[src/rtl/pp_buffer_pkg.sv]
// ============================================================================
// Module  : pp_buffer_pkg
// Brief   : Shared types and helpers for the ping-pong frame buffer.
// Revision: 1.0  initial release
// ============================================================================
`default_nettype none

package pp_buffer_pkg;

  typedef enum logic {
    EMPTY = 1'b0,
    FULL  = 1'b1
  } bank_state_t;

  // A zero or oversized frame length selects a full-depth frame.
  function automatic int unsigned clamp_len(input int unsigned frame_len,
                                            input int unsigned depth);
    if (frame_len == 0 || frame_len > depth) return depth;
    return frame_len;
  endfunction

endpackage

`default_nettype wire

[src/rtl/pp_bank_ram.sv]
// ============================================================================
// Module  : pp_bank_ram
// Brief   : Simple dual-port RAM holding both banks, registered read port.
// Revision: 1.0  initial release
// ============================================================================
`default_nettype none

module pp_bank_ram #(
  parameter int DATA_W = 1,
  parameter int DEPTH  = 384,
  parameter int AW     = $clog2(2 * DEPTH)
) (
  input  logic              clk,
  input  logic              resetN,
  input  logic              we_i,
  input  logic [AW-1:0]     waddr_i,
  input  logic [DATA_W-1:0] wdata_i,
  input  logic              re_i,
  input  logic [AW-1:0]     raddr_i,
  output logic [DATA_W-1:0] rdata_o
);

  logic [DATA_W-1:0] mem_q [2*DEPTH];
  logic [DATA_W-1:0] rdata_q;

  always_ff @(posedge clk) begin
    if (we_i) mem_q[waddr_i] <= wdata_i;
  end

  // Only the output register is reset; the array itself keeps its contents.
  always_ff @(posedge clk or negedge resetN) begin
    if (!resetN)   rdata_q <= '0;
    else if (re_i) rdata_q <= mem_q[raddr_i];
  end

  assign rdata_o = rdata_q;

endmodule

`default_nettype wire

[src/rtl/pp_buffer_gen.sv]
// ============================================================================
// Module  : pp_buffer_gen
// Brief   : Parametrised ping-pong frame buffer with release handshake.
// Revision: 1.0  initial release
// ============================================================================
`default_nettype none

module pp_buffer_gen
  import pp_buffer_pkg::*;
#(
  parameter int DATA_W = 1,
  parameter int DEPTH  = 384,
  parameter int ADDR_W = $clog2(DEPTH)
) (
  input  logic              clk,
  input  logic              resetN,
  input  logic [ADDR_W:0]   frame_len,
  input  logic              valid_in,
  input  logic [ADDR_W-1:0] wraddress,
  input  logic [DATA_W-1:0] wrdata,
  output logic              ready_out,
  input  logic              rd_en,
  input  logic [ADDR_W-1:0] rdaddress,
  output logic [DATA_W-1:0] q,
  output logic              valid_out,
  output logic              bank_swap,
  output logic              overflow
);

  typedef logic [ADDR_W:0] len_t;
  localparam len_t c_depth = len_t'(DEPTH);

  bank_state_t state_q [2];
  bank_state_t state_d [2];
  len_t        len_q   [2];
  len_t        len_d   [2];
  len_t        wr_cnt_q, wr_cnt_d;
  len_t        rd_cnt_q, rd_cnt_d;
  logic        wr_sel_q, wr_sel_d;
  logic        overflow_q, overflow_d;
  logic        init_q, valid_q, swap_q;

  logic w_rd_sel, w_wr_acc, w_addr_ok, w_wr_store, w_wr_done;
  logic w_rd_acc, w_rd_done, w_swap;
  len_t w_len_new, w_wr_len, w_wr_addr, w_rd_addr;

  assign w_rd_sel  = ~wr_sel_q;
  assign ready_out = init_q && (state_q[wr_sel_q] == EMPTY);
  assign w_len_new = len_t'(clamp_len(32'(frame_len), DEPTH));
  // The first write of a frame sees the incoming length, later writes the latched one.
  assign w_wr_len  = (wr_cnt_q == '0) ? w_len_new : len_q[wr_sel_q];

  assign w_wr_acc   = valid_in && ready_out;
  assign w_addr_ok  = {1'b0, wraddress} < w_wr_len;
  assign w_wr_store = w_wr_acc && w_addr_ok;
  assign w_wr_done  = w_wr_acc && ((wr_cnt_q + len_t'(1)) == w_wr_len);

  assign w_rd_acc  = rd_en && (state_q[w_rd_sel] == FULL);
  assign w_rd_done = w_rd_acc && ((rd_cnt_q + len_t'(1)) == len_q[w_rd_sel]);

  assign w_swap = ((state_q[wr_sel_q] == FULL) || w_wr_done) &&
                  ((state_q[w_rd_sel] == EMPTY) || w_rd_done);

  assign w_wr_addr = {1'b0, wraddress} + (wr_sel_q ? c_depth : '0);
  assign w_rd_addr = {1'b0, rdaddress} + (w_rd_sel ? c_depth : '0);

  always_comb begin
    state_d    = state_q;
    len_d      = len_q;
    wr_cnt_d   = wr_cnt_q;
    rd_cnt_d   = rd_cnt_q;
    wr_sel_d   = wr_sel_q;
    overflow_d = overflow_q;

    if (w_wr_acc) begin
      if (wr_cnt_q == '0) len_d[wr_sel_q] = w_len_new;
      wr_cnt_d = w_wr_done ? '0 : wr_cnt_q + len_t'(1);
      if (w_wr_done) state_d[wr_sel_q] = FULL;
    end

    if ((valid_in && !ready_out) || (w_wr_acc && !w_addr_ok)) overflow_d = 1'b1;

    if (w_rd_acc) begin
      rd_cnt_d = w_rd_done ? '0 : rd_cnt_q + len_t'(1);
      if (w_rd_done) state_d[w_rd_sel] = EMPTY;
    end

    if (w_swap) begin
      wr_sel_d          = ~wr_sel_q;
      state_d[wr_sel_q] = FULL;
      state_d[w_rd_sel] = EMPTY;
    end
  end

  always_ff @(posedge clk or negedge resetN) begin
    if (!resetN) begin
      state_q[0] <= EMPTY;
      state_q[1] <= EMPTY;
      len_q[0]   <= '0;
      len_q[1]   <= '0;
      wr_cnt_q   <= '0;
      rd_cnt_q   <= '0;
      wr_sel_q   <= 1'b0;
      overflow_q <= 1'b0;
      init_q     <= 1'b0;
      valid_q    <= 1'b0;
      swap_q     <= 1'b0;
    end else begin
      state_q    <= state_d;
      len_q      <= len_d;
      wr_cnt_q   <= wr_cnt_d;
      rd_cnt_q   <= rd_cnt_d;
      wr_sel_q   <= wr_sel_d;
      overflow_q <= overflow_d;
      init_q     <= 1'b1;
      valid_q    <= w_rd_acc;
      swap_q     <= w_swap;
    end
  end

  assign valid_out = valid_q;
  assign bank_swap = swap_q;
  assign overflow  = overflow_q;

  pp_bank_ram #(
    .DATA_W (DATA_W),
    .DEPTH  (DEPTH),
    .AW     (ADDR_W + 1)
  ) u_ram (
    .clk     (clk),
    .resetN  (resetN),
    .we_i    (w_wr_store),
    .waddr_i (w_wr_addr),
    .wdata_i (wrdata),
    .re_i    (w_rd_acc),
    .raddr_i (w_rd_addr),
    .rdata_o (q)
  );

endmodule

`default_nettype wire

[config.mk]
export PLATFORM = ihp-sg13g2
export DESIGN_NAME = pp_buffer_gen
export DESIGN_NICKNAME = d
export VERILOG_FILES = /design/src/rtl/pp_buffer_pkg.sv /design/src/rtl/pp_bank_ram.sv /design/src/rtl/pp_buffer_gen.sv
export SDC_FILE = /design/constraint.sdc
export NUM_CORES = 1
export LEC_CHECK = 0
export ABC_AREA = 1
export BUFFER_PORTS_ARGS = -buffer_cell sg13g2_buf_2
export CORE_ASPECT_RATIO = 0.75
export CORE_MARGIN = 20
export CORE_UTILIZATION = 60
export DETAILED_ROUTE_END_ITERATION = 10
export PLACE_DENSITY = 0.75
export REMOVE_ABC_BUFFERS = 1
export SYNTH_ARGS = -nofsm -noshare
export SYNTH_HDL_FRONTEND = slang
export SYNTH_SLANG_ARGS = --single-unit
[constraint.sdc]
create_clock -name clk -period 2.6 [get_ports clk]
set_input_delay 0 -clock clk [delete_from_list [all_inputs] [get_ports clk]]
set_output_delay 0 -clock clk [all_outputs]
set_load 0.02 [all_outputs]
* Yosys cells after proc, flatten, opt, wreduce, memory -nomap -nowiden
Memory sizes are Yosys's and may differ from the RTL's. A register that Yosys moved wholly into a read port is not among the register bits.
Cells that the tools add are included.
** Word-level totals
- Memories kept :: 1
- Bits in writable memories :: 768
- Register bits after elaboration :: 47
- Bits of input ports :: 33
- Logic and storage cells :: 89
** Memory list
- u_ram.mem_q :: words 768, width 1, read ports 1, clocked after Yosys merged registers in 1, wr ports 1, line pp_bank_ram.sv:23 : logic [DATA_W-1:0] mem_q [2*DEPTH];
** Operators by class
- Add/subtract/negate cells :: 4
- Equality and inequality tests :: 2
- Muxes and demuxes :: 34
- Magnitude comparators :: 6
- Reductions and logical operators :: 21
- Bitwise logic cells :: 10
** Operators with widths (number)
- 10-bit two-way mux :: 11
- 9-bit two-way mux :: 3
- 10-bit by 1-bit adder with 10-bit output (second input constant) :: 2
- 9-bit by 9-bit adder with 10-bit output :: 2
- 20-bit bitwise mux :: 1
- 10-bit == test :: 2
- 10-bit logical NOT :: 2
- 1-bit logical AND :: 11
- 1-bit two-way mux :: 11
- 10-bit demux with 1-bit select :: 1
- 10-bit by 9-bit greater-than comparator with 1-bit output (second input constant) :: 1
- 9-bit by 10-bit < comparator with 1-bit output :: 1
- 2-bit two-way mux :: 5
- 2-bit AND :: 2
- 2-bit greater-or-equal comparator (second input constant) :: 2
- 1-bit logical OR :: 4
- 2-bit by 1-bit < comparator with 1-bit output (second input constant) :: 2
- 1-bit NOT with 2-bit output :: 2
- 2-bit OR :: 2
- 1-bit logical NOT :: 3
- 1-bit NOT :: 3
- 1-bit demux with 1-bit select :: 2
- 2-bit NOT :: 1
- 2-bit AND reduction :: 1

* Logic depth before layout (Yosys ltp)
Gate-level depths: netlist of the first run.
- Depth in word-level cells :: 16
- Mapped depth :: 25
- Mapped depth without buffers :: 20

* By module
From an unflattened synthesis of the first run, not the netlist that was laid out.
** Second synthesis, totals
- Cell total of the unflattened synthesis :: 5687
- Area total of the unflattened synthesis :: 82939.6 µm²
** By module, submodules not included
- pp_bank_ram :: area an instance 77580.0 µm², instances 1, cells an instance 5294, sequential area each 37672.4 µm²
- pp_buffer_gen :: area an instance 5359.6 µm², instances 1, cells an instance 393, sequential area each 2204.5 µm²

* Worst setup path before layout of the first run
Ideal clock, no wire load.
- Path type :: reg-to-reg
- Start :: register wr_cnt_q[2]
- End :: memory u_ram.mem_q[718]
- Slack :: 0.736 ns
- Arrival :: 1.746 ns
- Stages on the path, launching flop included :: 25
- Clock period less this slack :: 1.864 ns
- Setup time :: 0.118 ns
- Buffers on the path :: 7
- Data required time :: 2.482 ns
- Cell sequence :: dfrbpq_1 buf_4 nor4_1 nand3_1 buf_2 inv_1 buf_8 nand2_1 nand3_1 nand2_1 nor2_1 nand2_2 nand2_2 nand2_2 nand2_2 nand2_2 nand2_2 buf_8 nand3_1 buf_4 nor2b_2 buf_8 buf_16 nand3_1 nand2_1
** On the way
- Longest elaborated chain between the ends :: 6
** RTL lines
- start: declaration :: line pp_buffer_gen.sv:37 : len_t wr_cnt_q, wr_cnt_d;
- start signal: assignment :: line pp_buffer_gen.sv:111 : wr_cnt_q <= wr_cnt_d;
- 10-bit logical NOT :: line pp_buffer_gen.sv:51 : assign w_wr_len = (wr_cnt_q == '0) ? w_len_new : len_q[wr_sel_q];
- 10-bit two-way mux :: line pp_buffer_gen.sv:51
- 9-bit by 10-bit < comparator with 1-bit output :: line pp_buffer_gen.sv:54 : assign w_addr_ok = {1'b0, wraddress} < w_wr_len;
- 1-bit logical AND :: line pp_buffer_gen.sv:55 : assign w_wr_store = w_wr_acc && w_addr_ok;
- 1-bit two-way mux :: line pp_bank_ram.sv:27 : if (we_i) mem_q[waddr_i] <= wdata_i;
- 1-bit two-way mux (not written as such) :: line pp_bank_ram.sv:27
- end: declaration :: line pp_bank_ram.sv:23
No other way between the ends.

* Final worst setup path of the first run
- Start :: input frame_len[2]
- End :: memory u_ram.mem_q[223]
** On the way
- Longest elaborated chain between the ends :: 9
- Elaborated cells between the ends (all ways) :: 11
** RTL lines
- start: declaration :: line pp_buffer_gen.sv:17 : input logic [ADDR_W:0] frame_len,
- 10-bit by 9-bit greater-than comparator with 1-bit output / 10-bit logical NOT (equally long branches) :: line pp_buffer_pkg.sv:18 : if (frame_len == 0 || frame_len > depth) return depth;
- 1-bit logical OR :: line pp_buffer_pkg.sv:18
- 1-bit two-way mux / 9-bit two-way mux (equally long branches) :: line pp_buffer_pkg.sv:18
- 10-bit two-way mux (*) :: line pp_buffer_pkg.sv:19 : return frame_len;
- 10-bit two-way mux (*) :: line pp_buffer_gen.sv:51
- 9-bit by 10-bit < comparator with 1-bit output (*) :: line pp_buffer_gen.sv:54
- 1-bit logical AND (*) :: line pp_buffer_gen.sv:55
- 1-bit two-way mux (*) :: line pp_bank_ram.sv:27
- 1-bit two-way mux (not written as such) (*) :: line pp_bank_ram.sv:27
Every way passes the cells marked *; elsewhere a longest branch is shown, timed or not.

==> results of run 1 <==
-- final timing paths --
kind                                              endpoint                        from  slack [ps]  cells past startpoint
worst max-delay path            u_ram.mem_q[223]$_DFFE_PP_                frame_len[2]         100                     24
worst min-delay path            u_ram.mem_q[635]$_DFFE_PP_                      wrdata          70                      4
worst max register to register  u_ram.mem_q[223]$_DFFE_PP_     wr_cnt_q[2]$_DFFE_PN0P_         140                     18
worst min register to register  u_ram.mem_q[665]$_DFFE_PP_  u_ram.mem_q[665]$_DFFE_PP_         280                      2
max in group asynchronous            len_q[17]$_DFFE_PN0P_                      resetN        1660                      5
min in group asynchronous            len_q[12]$_DFFE_PN0P_                      resetN         280                      2
-- cell usage in the layout (no fill, tap or decap), types with 4 or more instances in the layout --
cell,n
nand2b_1,144
a221oi_1,60
a21oi_1,350
nand4_1,771
dlygate4sd3_1,19
o21ai_1,270
nor4_1,5
nor3_1,54
nor2_1,75
buf_1,982
buf_2,265
buf_16,129
tiehi,769
buf_4,28
inv_1,260
nand3_1,1084
nand2_1,1733
dfrbpq_1,814
a22oi_1,9
nor2b_1,5
xnor2_1,25
and2_1,4
nand3b_1,4
a21o_1,5
buf_8,55
mux2_1,10
nand2_2,14
xor2_1,6
nor2b_2,28
nor2_2,9
-- metal layers --
metal   vias to the layer above  global-route usage  share of wire
Metal1                    25300                   -              -
Metal2                    24100               0.353           0.43
Metal3                     3085               0.284           0.48
Metal4                      111              0.0130          0.088
Metal5                        -            0.000964         0.0050
-- per-stage QoR --
stage / instance area [um2] / setup WS [ps] / hold slack [ps]
finish: 106000 / 104 / 71.7
global route: 106000 / -37.0 / 48.4
CTS: 105000 / 24.8 / 14.9
detailed placement: 98900 / 51.0 / 224
global placement: 98900 / 95.8 / 205
floorplan: 88200 / -6650 / 97.0
-- kinds of logic after synthesis --
logic type             count (synthesis)  synth area share
buffers and inverters               1132             0.133
AND/OR/NAND/NOR                     3935             0.363
multiplexers                          10           0.00194
flip-flops                           814             0.426
XOR/XNOR                              31           0.00480
other                                  1         0.0000775
AO/OA/AOI/OAI                        697            0.0715
-- registers in the layout, summed over array words and instances (netlist names) --
name / cells
len_q: 18
init_q: 1
wr_sel_q: 1
overflow: 1
bank_swap: 1
rd_cnt_q: 10
wr_cnt_q: 10
u_ram.mem_q: 768
u_ram.rdata_o: 1
valid_out: 1
state_q: 2
-- report_power, final --
part | switching [mW] | total (mW) | internal [mW]
clock | 3.90 | 11.1 | 7.20
combinational | 2.84 | 4.06 | 1.22
sequential | 0.132 | 17.5 | 17.4
-- critical path, stage by stage --
cell and delay, ps:
dlygate4sd3_1 380, buf_2 100, nor2_2 80, nand2_2 60, o21ai_1 260, nand2_2 200
nor2_2 150, o21ai_1 160, nor2_2 80, nand2_2 50, nand2_2 40, nand2_2 40
nand2_2 30, nand2_2 50, nand2_2 30, nand2_2 60, nand2_2 120, nand3_1 120
buf_1 150, nor2b_2 110, buf_8 120, buf_1 180, nand3_1 110, nand2_1 60
-- cell type report --
type	instances	area (um2)	share of cell area
Clock buffer	129	5850	0.0554
Clock inverter	1	7.26	0.0000687
Inverter	262	1430	0.0135
Multi-Input combinational cell	4673	41300	0.391
Sequential cell	814	39900	0.377
Tie cell	769	5580	0.0528
Timing Repair Buffer	1349	11500	0.109
-- repair_timing --
action / CTS / global route
endpoints found under the setup margin: 0 / 691
setup buffers: 0 / 35
hold buffers: 19 / 0
resized for setup: 0 / 41
endpoints found under the hold margin: 27 / 0
==> results.sh, run 1 <==
export IMPL_outcome="finished, violations left"
export IMPL_failed_checks="max-fanout violations"
export IMPL_fin_nets=8021
export IMPL_hold_viol=0
export IMPL_cts_root_buf="buf_16"
export IMPL_relSlewSlack=0.570
export IMPL_slew_viol_final=0
export IMPL_min_period_ps=2500
export IMPL_yosysMostFrequentCell="nand2_1"
export IMPL_fmax_ghz=0.401
export IMPL_clkTransAtPathRegs_ps=20
export IMPL_timing_setup_critical_path_class="input pin to flop"
export IMPL_tap_cells=0
export IMPL_grt_first_pass_wirelength_um=364000
export IMPL_critPathCaptureType="flop"
export IMPL_std_cell_rows=89
export IMPL_synth_top_cells_by_count="nand2_1, nand3_1, dfrbpq_1"
export IMPL_grt_pass1_vias=49500
export IMPL_drv_cap=0
export IMPL_power_mw=32.7
export IMPL_antenna_left=0
export IMPL_cts_tree="built"
export IMPL_cp_required_ps=2850
export IMPL_portBuffers=37
export IMPL_antenna_cells=0
export IMPL_vdd_ir_drop_max_v=0.0131
export IMPL_die_x_um=496
export IMPL_wl_metal4_um=21600
export IMPL_syn_area_per_cell_um2=14.1
export IMPL_netlist_area_leader_share=0.426
export IMPL_place_detailed_hpwl_um=183000
export IMPL_drcViolationCount=0
export IMPL_fill_cells=7709
export IMPL_setup_tns_ps=0
export IMPL_start_util=0.611
export IMPL_cts_inserted_buffers=119
export IMPL_dp_cells=7814
export IMPL_clkLatencyLatePin_ps=370
export IMPL_synth_largest_area_cell="dfrbpq_1"
export IMPL_clk_path_buf_depth=3
export IMPL_area_growth_pct=12.8
export IMPL_p_leak_nw=3470
export IMPL_yosysUniqueCellTypes=35
export IMPL_wl_per_cell_um=30.6
export IMPL_grt_util_all_layers=0.161
export IMPL_place_congestion=0.497
export IMPL_ys_ff_latch=814
export IMPL_grt_overflow_total=0
export IMPL_finalClockSkew_ps=16.3
export IMPL_power_density_nw_per_um2=309
export IMPL_die_h_um=382
export IMPL_drv_fanout=1
export IMPL_drt_pass1_iter_count=5
export IMPL_drt_total_wl_um=245000
export IMPL_worstPathArrival_ps=2750
export IMPL_fin_crit_sh=0.960
export IMPL_drtIter0Drc=4359
export IMPL_core_area_um2=153000
export IMPL_wl_metal2_um=105000
export IMPL_layout_cells_non_filler=7997
export IMPL_ys_flop_type="dfrbpq_1"
export IMPL_worst_slew_pin_slew_ps=1080
export IMPL_netlist_instances=6620
export IMPL_via_per_inst=6.57
export IMPL_crit_fanout=8
export IMPL_yosysWarnings=1
export IMPL_clkSinkCount=814
export IMPL_final_util=0.689
export IMPL_min_path_type="input pin to flop"
export IMPL_dieArea_um2=190000
export IMPL_ctsHtreeMaxLevel=4
export IMPL_synth_seq_area_share=0.426
export IMPL_dr_total_vias=52500
export IMPL_grt_start_max_net_pins=17
export IMPL_cp_start_kind="input pin"
export IMPL_layout_drive_gt1_share=0.0670
export IMPL_finalSetupViolCount=0
export IMPL_netlist_area_um2=93700
export IMPL_antenna_found_initial=0
export IMPL_ios=38
export IMPL_synthTopCellsByArea="dfrbpq_1, nand2_1, nand3_1"
export IMPL_metal3WireLength_um=117000
Power figures use the tool's default switching activity.
==> run 2: changes to the inputs <==
==> constraint.sdc (replaced) <==
create_clock -name clk -period 2.3 [get_ports clk]
set_input_delay 0 -clock clk [delete_from_list [all_inputs] [get_ports clk]]
set_output_delay 0 -clock clk [all_outputs]
set_load 0.02 [all_outputs]
==> results.sh, run 2 (synthesis gave the netlist of run 1 again) <==
export IMPL_fill_cells=6684
export IMPL_setup_tns_ps=-120
export IMPL_power_density_nw_per_um2=342
export IMPL_power_mw=38.9
export IMPL_worstPathArrival_ps=2600
export IMPL_clkTransAtPathRegs_ps=30
export IMPL_min_to="u_ram.mem_q[205]$_DFFE_PP_"
export IMPL_fin_ws_ps=-48.7
export IMPL_grt_start_max_net_pins=17
export IMPL_fmax_ghz=0.426
export IMPL_timing_setup_critical_path_class="input pin to flop"
export IMPL_finalClockSkew_ps=36.7
export IMPL_layout_common_cells="nand2_1, nand3_1, buf_1, dfrbpq_1, nand4_1"
export IMPL_rrSetupSlack_ps=-50
export IMPL_grt_first_pass_wirelength_um=371000
export IMPL_drt_pass1_iter_count=5
export IMPL_cts_root_buf="buf_16"
export IMPL_ios=38
export IMPL_failed_checks="max-fanout violations, negative setup slack"
export IMPL_grt_pass1_vias=50500
export IMPL_finalSetupViolCount=7
export IMPL_via_per_inst=6.69
export IMPL_portBuffers=37
export IMPL_multi_input_area_um2=41400
export IMPL_tap_cells=0
export IMPL_placed_cell_area_um2=102000
export IMPL_dp_cells=7920
export IMPL_outcome="finished, violations left"
export IMPL_fin_crit_sh=1.02
export IMPL_start_util=0.611
export IMPL_final_util=0.742
export IMPL_grt_overflow_total=0
export IMPL_min_period_ps=2350
export IMPL_min_path_type="input pin to flop"
export IMPL_place_congestion=0.504
export IMPL_fin_nets=8175
export IMPL_layout_cells_non_filler=8151
export IMPL_slew_viol_final=0
export IMPL_cp_start_kind="input pin"
export IMPL_drv_fanout=1
export IMPL_fin_area_um2=114000
export IMPL_cts_tree="built"
export IMPL_ff_latch_area_um2=39900
export IMPL_clkLatencyLatePin_ps=380
export IMPL_relSlewSlack=0.642
export IMPL_antenna_cells=0
export IMPL_hold_path_startpoint="wrdata"
export IMPL_drtIter0Drc=5034
export IMPL_die_x_um=496
export IMPL_dr_total_vias=54500
export IMPL_core_area_um2=153000
export IMPL_reg_top3="u_ram.mem_q (768), len_q (18)"
export IMPL_area_growth_pct=21.5
export IMPL_clkSinkCount=814
export IMPL_grt_util_all_layers=0.164
export IMPL_vdd_ir_drop_max_v=0.0143
export IMPL_clk_path_buf_depth=3
export IMPL_dieArea_um2=190000
export IMPL_cp_required_ps=2550
export IMPL_cts_inserted_buffers=119
export IMPL_antenna_found_initial=0
export IMPL_die_h_um=382
export IMPL_largest_reg_flops=768
export IMPL_antenna_left=0
export IMPL_wl_per_cell_um=31.5
export IMPL_min_path_cells=4
export IMPL_timing_rr_end="u_ram.mem_q[201]$_DFFE_PP_"
export IMPL_hold_viol=0
export IMPL_place_detailed_hpwl_um=187000
export IMPL_top_register="u_ram.mem_q"
export IMPL_drv_cap=0
export IMPL_critPathCaptureType="flop"
export IMPL_mostFrequentLayoutCell="nand2_1"
export IMPL_ctsHtreeMaxLevel=4
export IMPL_drt_total_wl_um=256000
export IMPL_worst_slew_pin_slew_ps=899
export IMPL_crit_fanout=7
export IMPL_p_leak_nw=3330
export IMPL_r2r_start="wr_cnt_q[9]$_DFFE_PN0P_"
export IMPL_layout_drive_gt1_share=0.0977
export IMPL_rsz0062_at_grt="true"
export IMPL_reg2reg_depth=24
export IMPL_std_cell_rows=89
export IMPL_drcViolationCount=0
[run 2: cell types whose count changed in the layout (fill, tap and decap cells not counted), moves of 13 or more]
| cell | delta |
|---|---|
| buf_1 | -91 |
| buf_8 | +141 |
| buf_16 | +123 |
| buf_4 | +13 |
| buf_2 | -29 |
[run 2: power breakdown]
group          total [mW]  switching (mW)  internal [mW]
Combinational        6.50            3.58           2.91
Sequential           19.8           0.144           19.7
Clock                12.6            4.44           8.13
[run 2: area by class of cell]
cell class                      count  share of cell area
Clock buffer                      129              0.0514
Multi-Input combinational cell   4673               0.364
Clock inverter                      1           0.0000638
Tie cell                          769              0.0490
Inverter                          262              0.0126
Sequential cell                   814               0.350
Timing Repair Buffer             1503               0.173
[run 2: timing repair]
item | in CTS | in global routing
resized for setup | 6 | 381
endpoints found under the hold margin | 33 | 0
endpoints found under the setup margin | 281 | 777
setup buffers | 6 | 85
pin swaps | 1 | 366
hold buffers | 16 | 0
[run 2: worst max-delay path by stage]
stage                                 endpoint                    start  cells after the start
finish              u_ram.mem_q[201]$_DFFE_PP_             frame_len[1]                     25
global placement     u_ram.mem_q[34]$_DFFE_PP_  wr_cnt_q[2]$_DFFE_PN0P_                     21
global route        u_ram.mem_q[426]$_DFFE_PP_  wr_cnt_q[9]$_DFFE_PN0P_                     23
CTS                 u_ram.mem_q[435]$_DFFE_PP_  wr_cnt_q[2]$_DFFE_PN0P_                     23
floorplan             u_ram.mem_q[0]$_DFFE_PP_     wr_sel_q$_DFFE_PN0P_                      9
detailed placement  u_ram.mem_q[326]$_DFFE_PP_  wr_cnt_q[2]$_DFFE_PN0P_                     23
[run 2: layer usage]
metal   track usage  wire length (um)
Metal2        0.365            111000
Metal3        0.283            118000
Metal4       0.0149             26500
Metal5      0.00113              1060
[run 2: per-stage QoR]
step / setup slack [ps] / hold slack (ps)
after floorplan: -6950 / 97.0
after global placement: -103 / 203
after detailed placement: -192 / 213
after CTS: 7.70 / 63.8
after global routing: -244 / 33.5
final: -48.7 / 152
[run 2: critical path, cell delays in order]
cell           delay (ps)
dlygate4sd3_1         380
buf_2                  90
nor2_2                 50
nand2_2                50
o21ai_1               200
nand3_1               250
nand2_1                80
nand3_1               120
nor2b_1               110
nor2_2                 60
nand2_2                60
nand2_2                30
nand2_2                40
nand2_2                30
nand2_2                60
nand2_2                70
buf_8                 100
nand3_1                90
buf_4                 120
buf_8                  80
nor2b_2                80
buf_8                 130
buf_2                 120
nand3_1               130
nand2_1                60
==> run 3: changes to the inputs <==
--- a/config.mk
+++ b/config.mk
@@ -10,9 +10,12 @@
 export CORE_ASPECT_RATIO = 0.75
 export CORE_MARGIN = 20
 export CORE_UTILIZATION = 60
+export CTS_CLUSTER_SIZE = 6
 export DETAILED_ROUTE_END_ITERATION = 10
 export PLACE_DENSITY = 0.75
 export REMOVE_ABC_BUFFERS = 1
+export SKIP_LAST_GASP = 1
 export SYNTH_ARGS = -nofsm -noshare
 export SYNTH_HDL_FRONTEND = slang
+export SYNTH_HIERARCHICAL = 1
 export SYNTH_SLANG_ARGS = --single-unit
==> results.sh, run 3 <==
export IMPL_outcome="finished, violations left"
export IMPL_failed_checks="max-fanout violations, negative setup slack"
export IMPL_netlist_area_leader_share=0.481
export IMPL_grt_pass1_vias=40400
export IMPL_cts_root_buf="buf_16"
export IMPL_ys_ff_latch=814
export IMPL_slew_viol_final=0
export IMPL_antenna_cells=0
export IMPL_finalSetupViolCount=422
export IMPL_grt_start_max_net_pins=17
export IMPL_hold_viol=0
export IMPL_via_per_inst=5.93
export IMPL_crit_buf_inv=4
export IMPL_core_area_um2=136000
export IMPL_finalClockSkew_ps=14.8
export IMPL_min_path_type="input pin to flop"
export IMPL_max_stage_delay_ps=220
export IMPL_drt_pass1_iter_count=5
export IMPL_wl_per_cell_um=27.6
export IMPL_min_period_ps=2390
export IMPL_top_register="u_ram/mem_q"
export IMPL_yosysMostFrequentCell="nand2_1"
export IMPL_fmax_ghz=0.418
export IMPL_synthTopCellsByArea="dfrbpq_1, nand2_1, o21ai_1"
export IMPL_yosysWarnings=4
export IMPL_synth_seq_area_share=0.481
export IMPL_ys_flop_type="dfrbpq_1"
export IMPL_clkLatencyLatePin_ps=410
export IMPL_layout_drive_gt1_share=0.0986
export IMPL_yosysUniqueCellTypes=38
export IMPL_std_cell_rows=84
export IMPL_grt_util_all_layers=0.145
export IMPL_synth_top_cells_by_count="nand2_1, o21ai_1, dfrbpq_1"
export IMPL_fill_cells=6067
export IMPL_antenna_left=0
export IMPL_relSlewSlack=0.820
export IMPL_hold_ws_ps=68.3
export IMPL_hold_path_startpoint="wrdata"
export IMPL_ff_latch_area_um2=39900
export IMPL_fin_nets=7126
export IMPL_r2r_start="wr_cnt_q[1]$_DFFE_PN0P_"
export IMPL_layout_cells_non_filler=7100
export IMPL_cp_start_kind="flop"
export IMPL_netlist_area_um2=82900
export IMPL_die_h_um=362
export IMPL_dp_cells=6878
export IMPL_drv_cap=0
export IMPL_worst_slew_pin_slew_ps=450
export IMPL_area_growth_pct=22.0
export IMPL_netlist_instances=5687
export IMPL_grt_first_pass_wirelength_um=292000
export IMPL_syn_area_per_cell_um2=14.6
export IMPL_drv_fanout=1
export IMPL_grt_overflow_total=0
export IMPL_crit_chain="nor2_2, nand4_1, nand2b_2, buf_2, o21ai_1, o21ai_1, nand2_1, nor2_1, a221oi_1, nand2_2, nand2_2, nand2_2, nor2_2, nand3_1, buf_8, nor2_2, buf_8, buf_16, nand2_1, o21ai_1"
export IMPL_clkTransAtPathRegs_ps=20
export IMPL_dieArea_um2=170000
export IMPL_clk_path_buf_depth=4
export IMPL_critPathTopFamily="simple AND/OR/NAND/NOR gates"
export IMPL_drt_total_wl_um=196000
export IMPL_p_leak_nw=2900
export IMPL_min_path_cells=3
export IMPL_reg2reg_depth=20
export IMPL_dr_total_vias=42100
export IMPL_fin_ws_ps=-93.5
export IMPL_largest_reg_flops=768
export IMPL_start_util=0.609
export IMPL_slowest_stage="nand2b_2"
export IMPL_antenna_found_initial=0
export IMPL_drtIter0Drc=3212
export IMPL_layout_common_cells="nand2_1, o21ai_1, dfrbpq_1, tiehi, buf_1"
export IMPL_place_congestion=0.494
export IMPL_critPathCaptureType="flop"
export IMPL_rsz0062_at_grt="true"
export IMPL_cts_inserted_buffers=185
export IMPL_min_to="u_ram/mem_q[455]$_DFFE_PP_"
export IMPL_portBuffers=37
export IMPL_final_util=0.742
export IMPL_mostFrequentLayoutCell="nand2_1"
export IMPL_die_x_um=469
export IMPL_synth_largest_area_cell="dfrbpq_1"
export IMPL_clkSinkCount=814
export IMPL_crit_fanout=8
export IMPL_setup_tns_ps=-12390
export IMPL_multi_input_area_um2=34800
export IMPL_timing_rr_end="u_ram/mem_q[162]$_DFFE_PP_"
export IMPL_vdd_ir_drop_max_v=0.0167
export IMPL_worstPathArrival_ps=2660
export IMPL_timing_setup_critical_path_class="flop to flop"
export IMPL_ios=38
export IMPL_cp_required_ps=2570
export IMPL_fin_area_um2=101000
export IMPL_drcViolationCount=0
export IMPL_tap_cells=0
export IMPL_place_detailed_hpwl_um=143000
export IMPL_placed_cell_area_um2=91400
export IMPL_ctsHtreeMaxLevel=5
export IMPL_cts_tree="built"
export IMPL_reg_top3="u_ram/mem_q (768), len_q (18)"
export IMPL_power_density_nw_per_um2=402
export IMPL_fin_crit_sh=1.04
export IMPL_rrSetupSlack_ps=-90
[run 3: how the worst max path moves through the flow]
stage,from,to,slack (ps),depth (start not counted)
floorplan,wrdata,u_ram/mem_q[562]$_DFFE_PP_,-6100,2
global placement,wr_cnt_q[6]$_DFFE_PN0P_,u_ram/mem_q[419]$_DFFE_PP_,-250,24
finish,wr_cnt_q[1]$_DFFE_PN0P_,u_ram/mem_q[162]$_DFFE_PP_,-90,20
detailed placement,wr_cnt_q[0]$_DFFE_PN0P_,u_ram/mem_q[419]$_DFFE_PP_,-310,21
global route,wr_cnt_q[1]$_DFFE_PN0P_,u_ram/mem_q[450]$_DFFE_PP_,-300,20
CTS,wr_cnt_q[0]$_DFFE_PN0P_,u_ram/mem_q[161]$_DFFE_PP_,-60,20
[run 3: layout make-up]
cell class / count / area share
tie cells: 769 / 0.0552
inverters: 250 / 0.0140
clock inverters: 1 / 0.0000717
multi-input cells: 4138 / 0.344
clock buffers: 193 / 0.0865
flip-flops and latches: 814 / 0.394
repair buffers: 935 / 0.106
[run 3: metal layers]
| metal | GRT usage | up-vias | wire length [um] | share of wire |
|---|---|---|---|---|
| Metal5 | 0.000158 | - | 397 | 0.0020 |
| Metal4 | 0.00602 | 47 | 12400 | 0.063 |
| Metal3 | 0.249 | 1775 | 91700 | 0.47 |
| Metal2 | 0.331 | 19200 | 91400 | 0.47 |
| Metal1 | - | 21100 | - | - |
[run 3: power by group]
group	total (mW)	switching, mW	internal, mW
Sequential	19.8	0.149	19.7
Clock	17.3	5.12	12.2
Combinational	3.55	2.34	1.21
Total	40.7	7.61	33.1
[run 3: cells by family (layout without fill, tap and decap cells)]
logic type,count (synthesis),after routing,synth area share
buf+inv,733,1379,0.103
compound gates,1144,1144,0.126
other cells,2,769,0.000175
simple gates,2954,2954,0.283
xor+xnor,35,35,0.00613
mux,5,5,0.00109
flops,814,814,0.481
[run 3: repair_timing]
item | in CTS | in global routing
endpoints found under the hold margin | 37 | 0
gates resized for setup | 82 | 46
hold buffers | 13 | 0
pin swaps | 18 | 22
setup buffers | 13 | 4
endpoints found under the setup margin | 768 | 769
[run 3: tightest hold or removal path, delay by kind of cell]
family                 cells  cell delay [ps]
buffers and inverters      2              260
AOI/OAI and AO/OA          1              150
[run 3: through the flow]
| step | power (mW) | worst slack (ps) |
|---|---|---|
| after global placement | 23.2 | -250 |
| after global routing | 41.6 | -302 |
| final | 40.7 | -93.5 |
| after detailed placement | 23.3 | -314 |
| after floorplan | 21.7 | -6100 |
| after CTS | 40.5 | -59.0 |
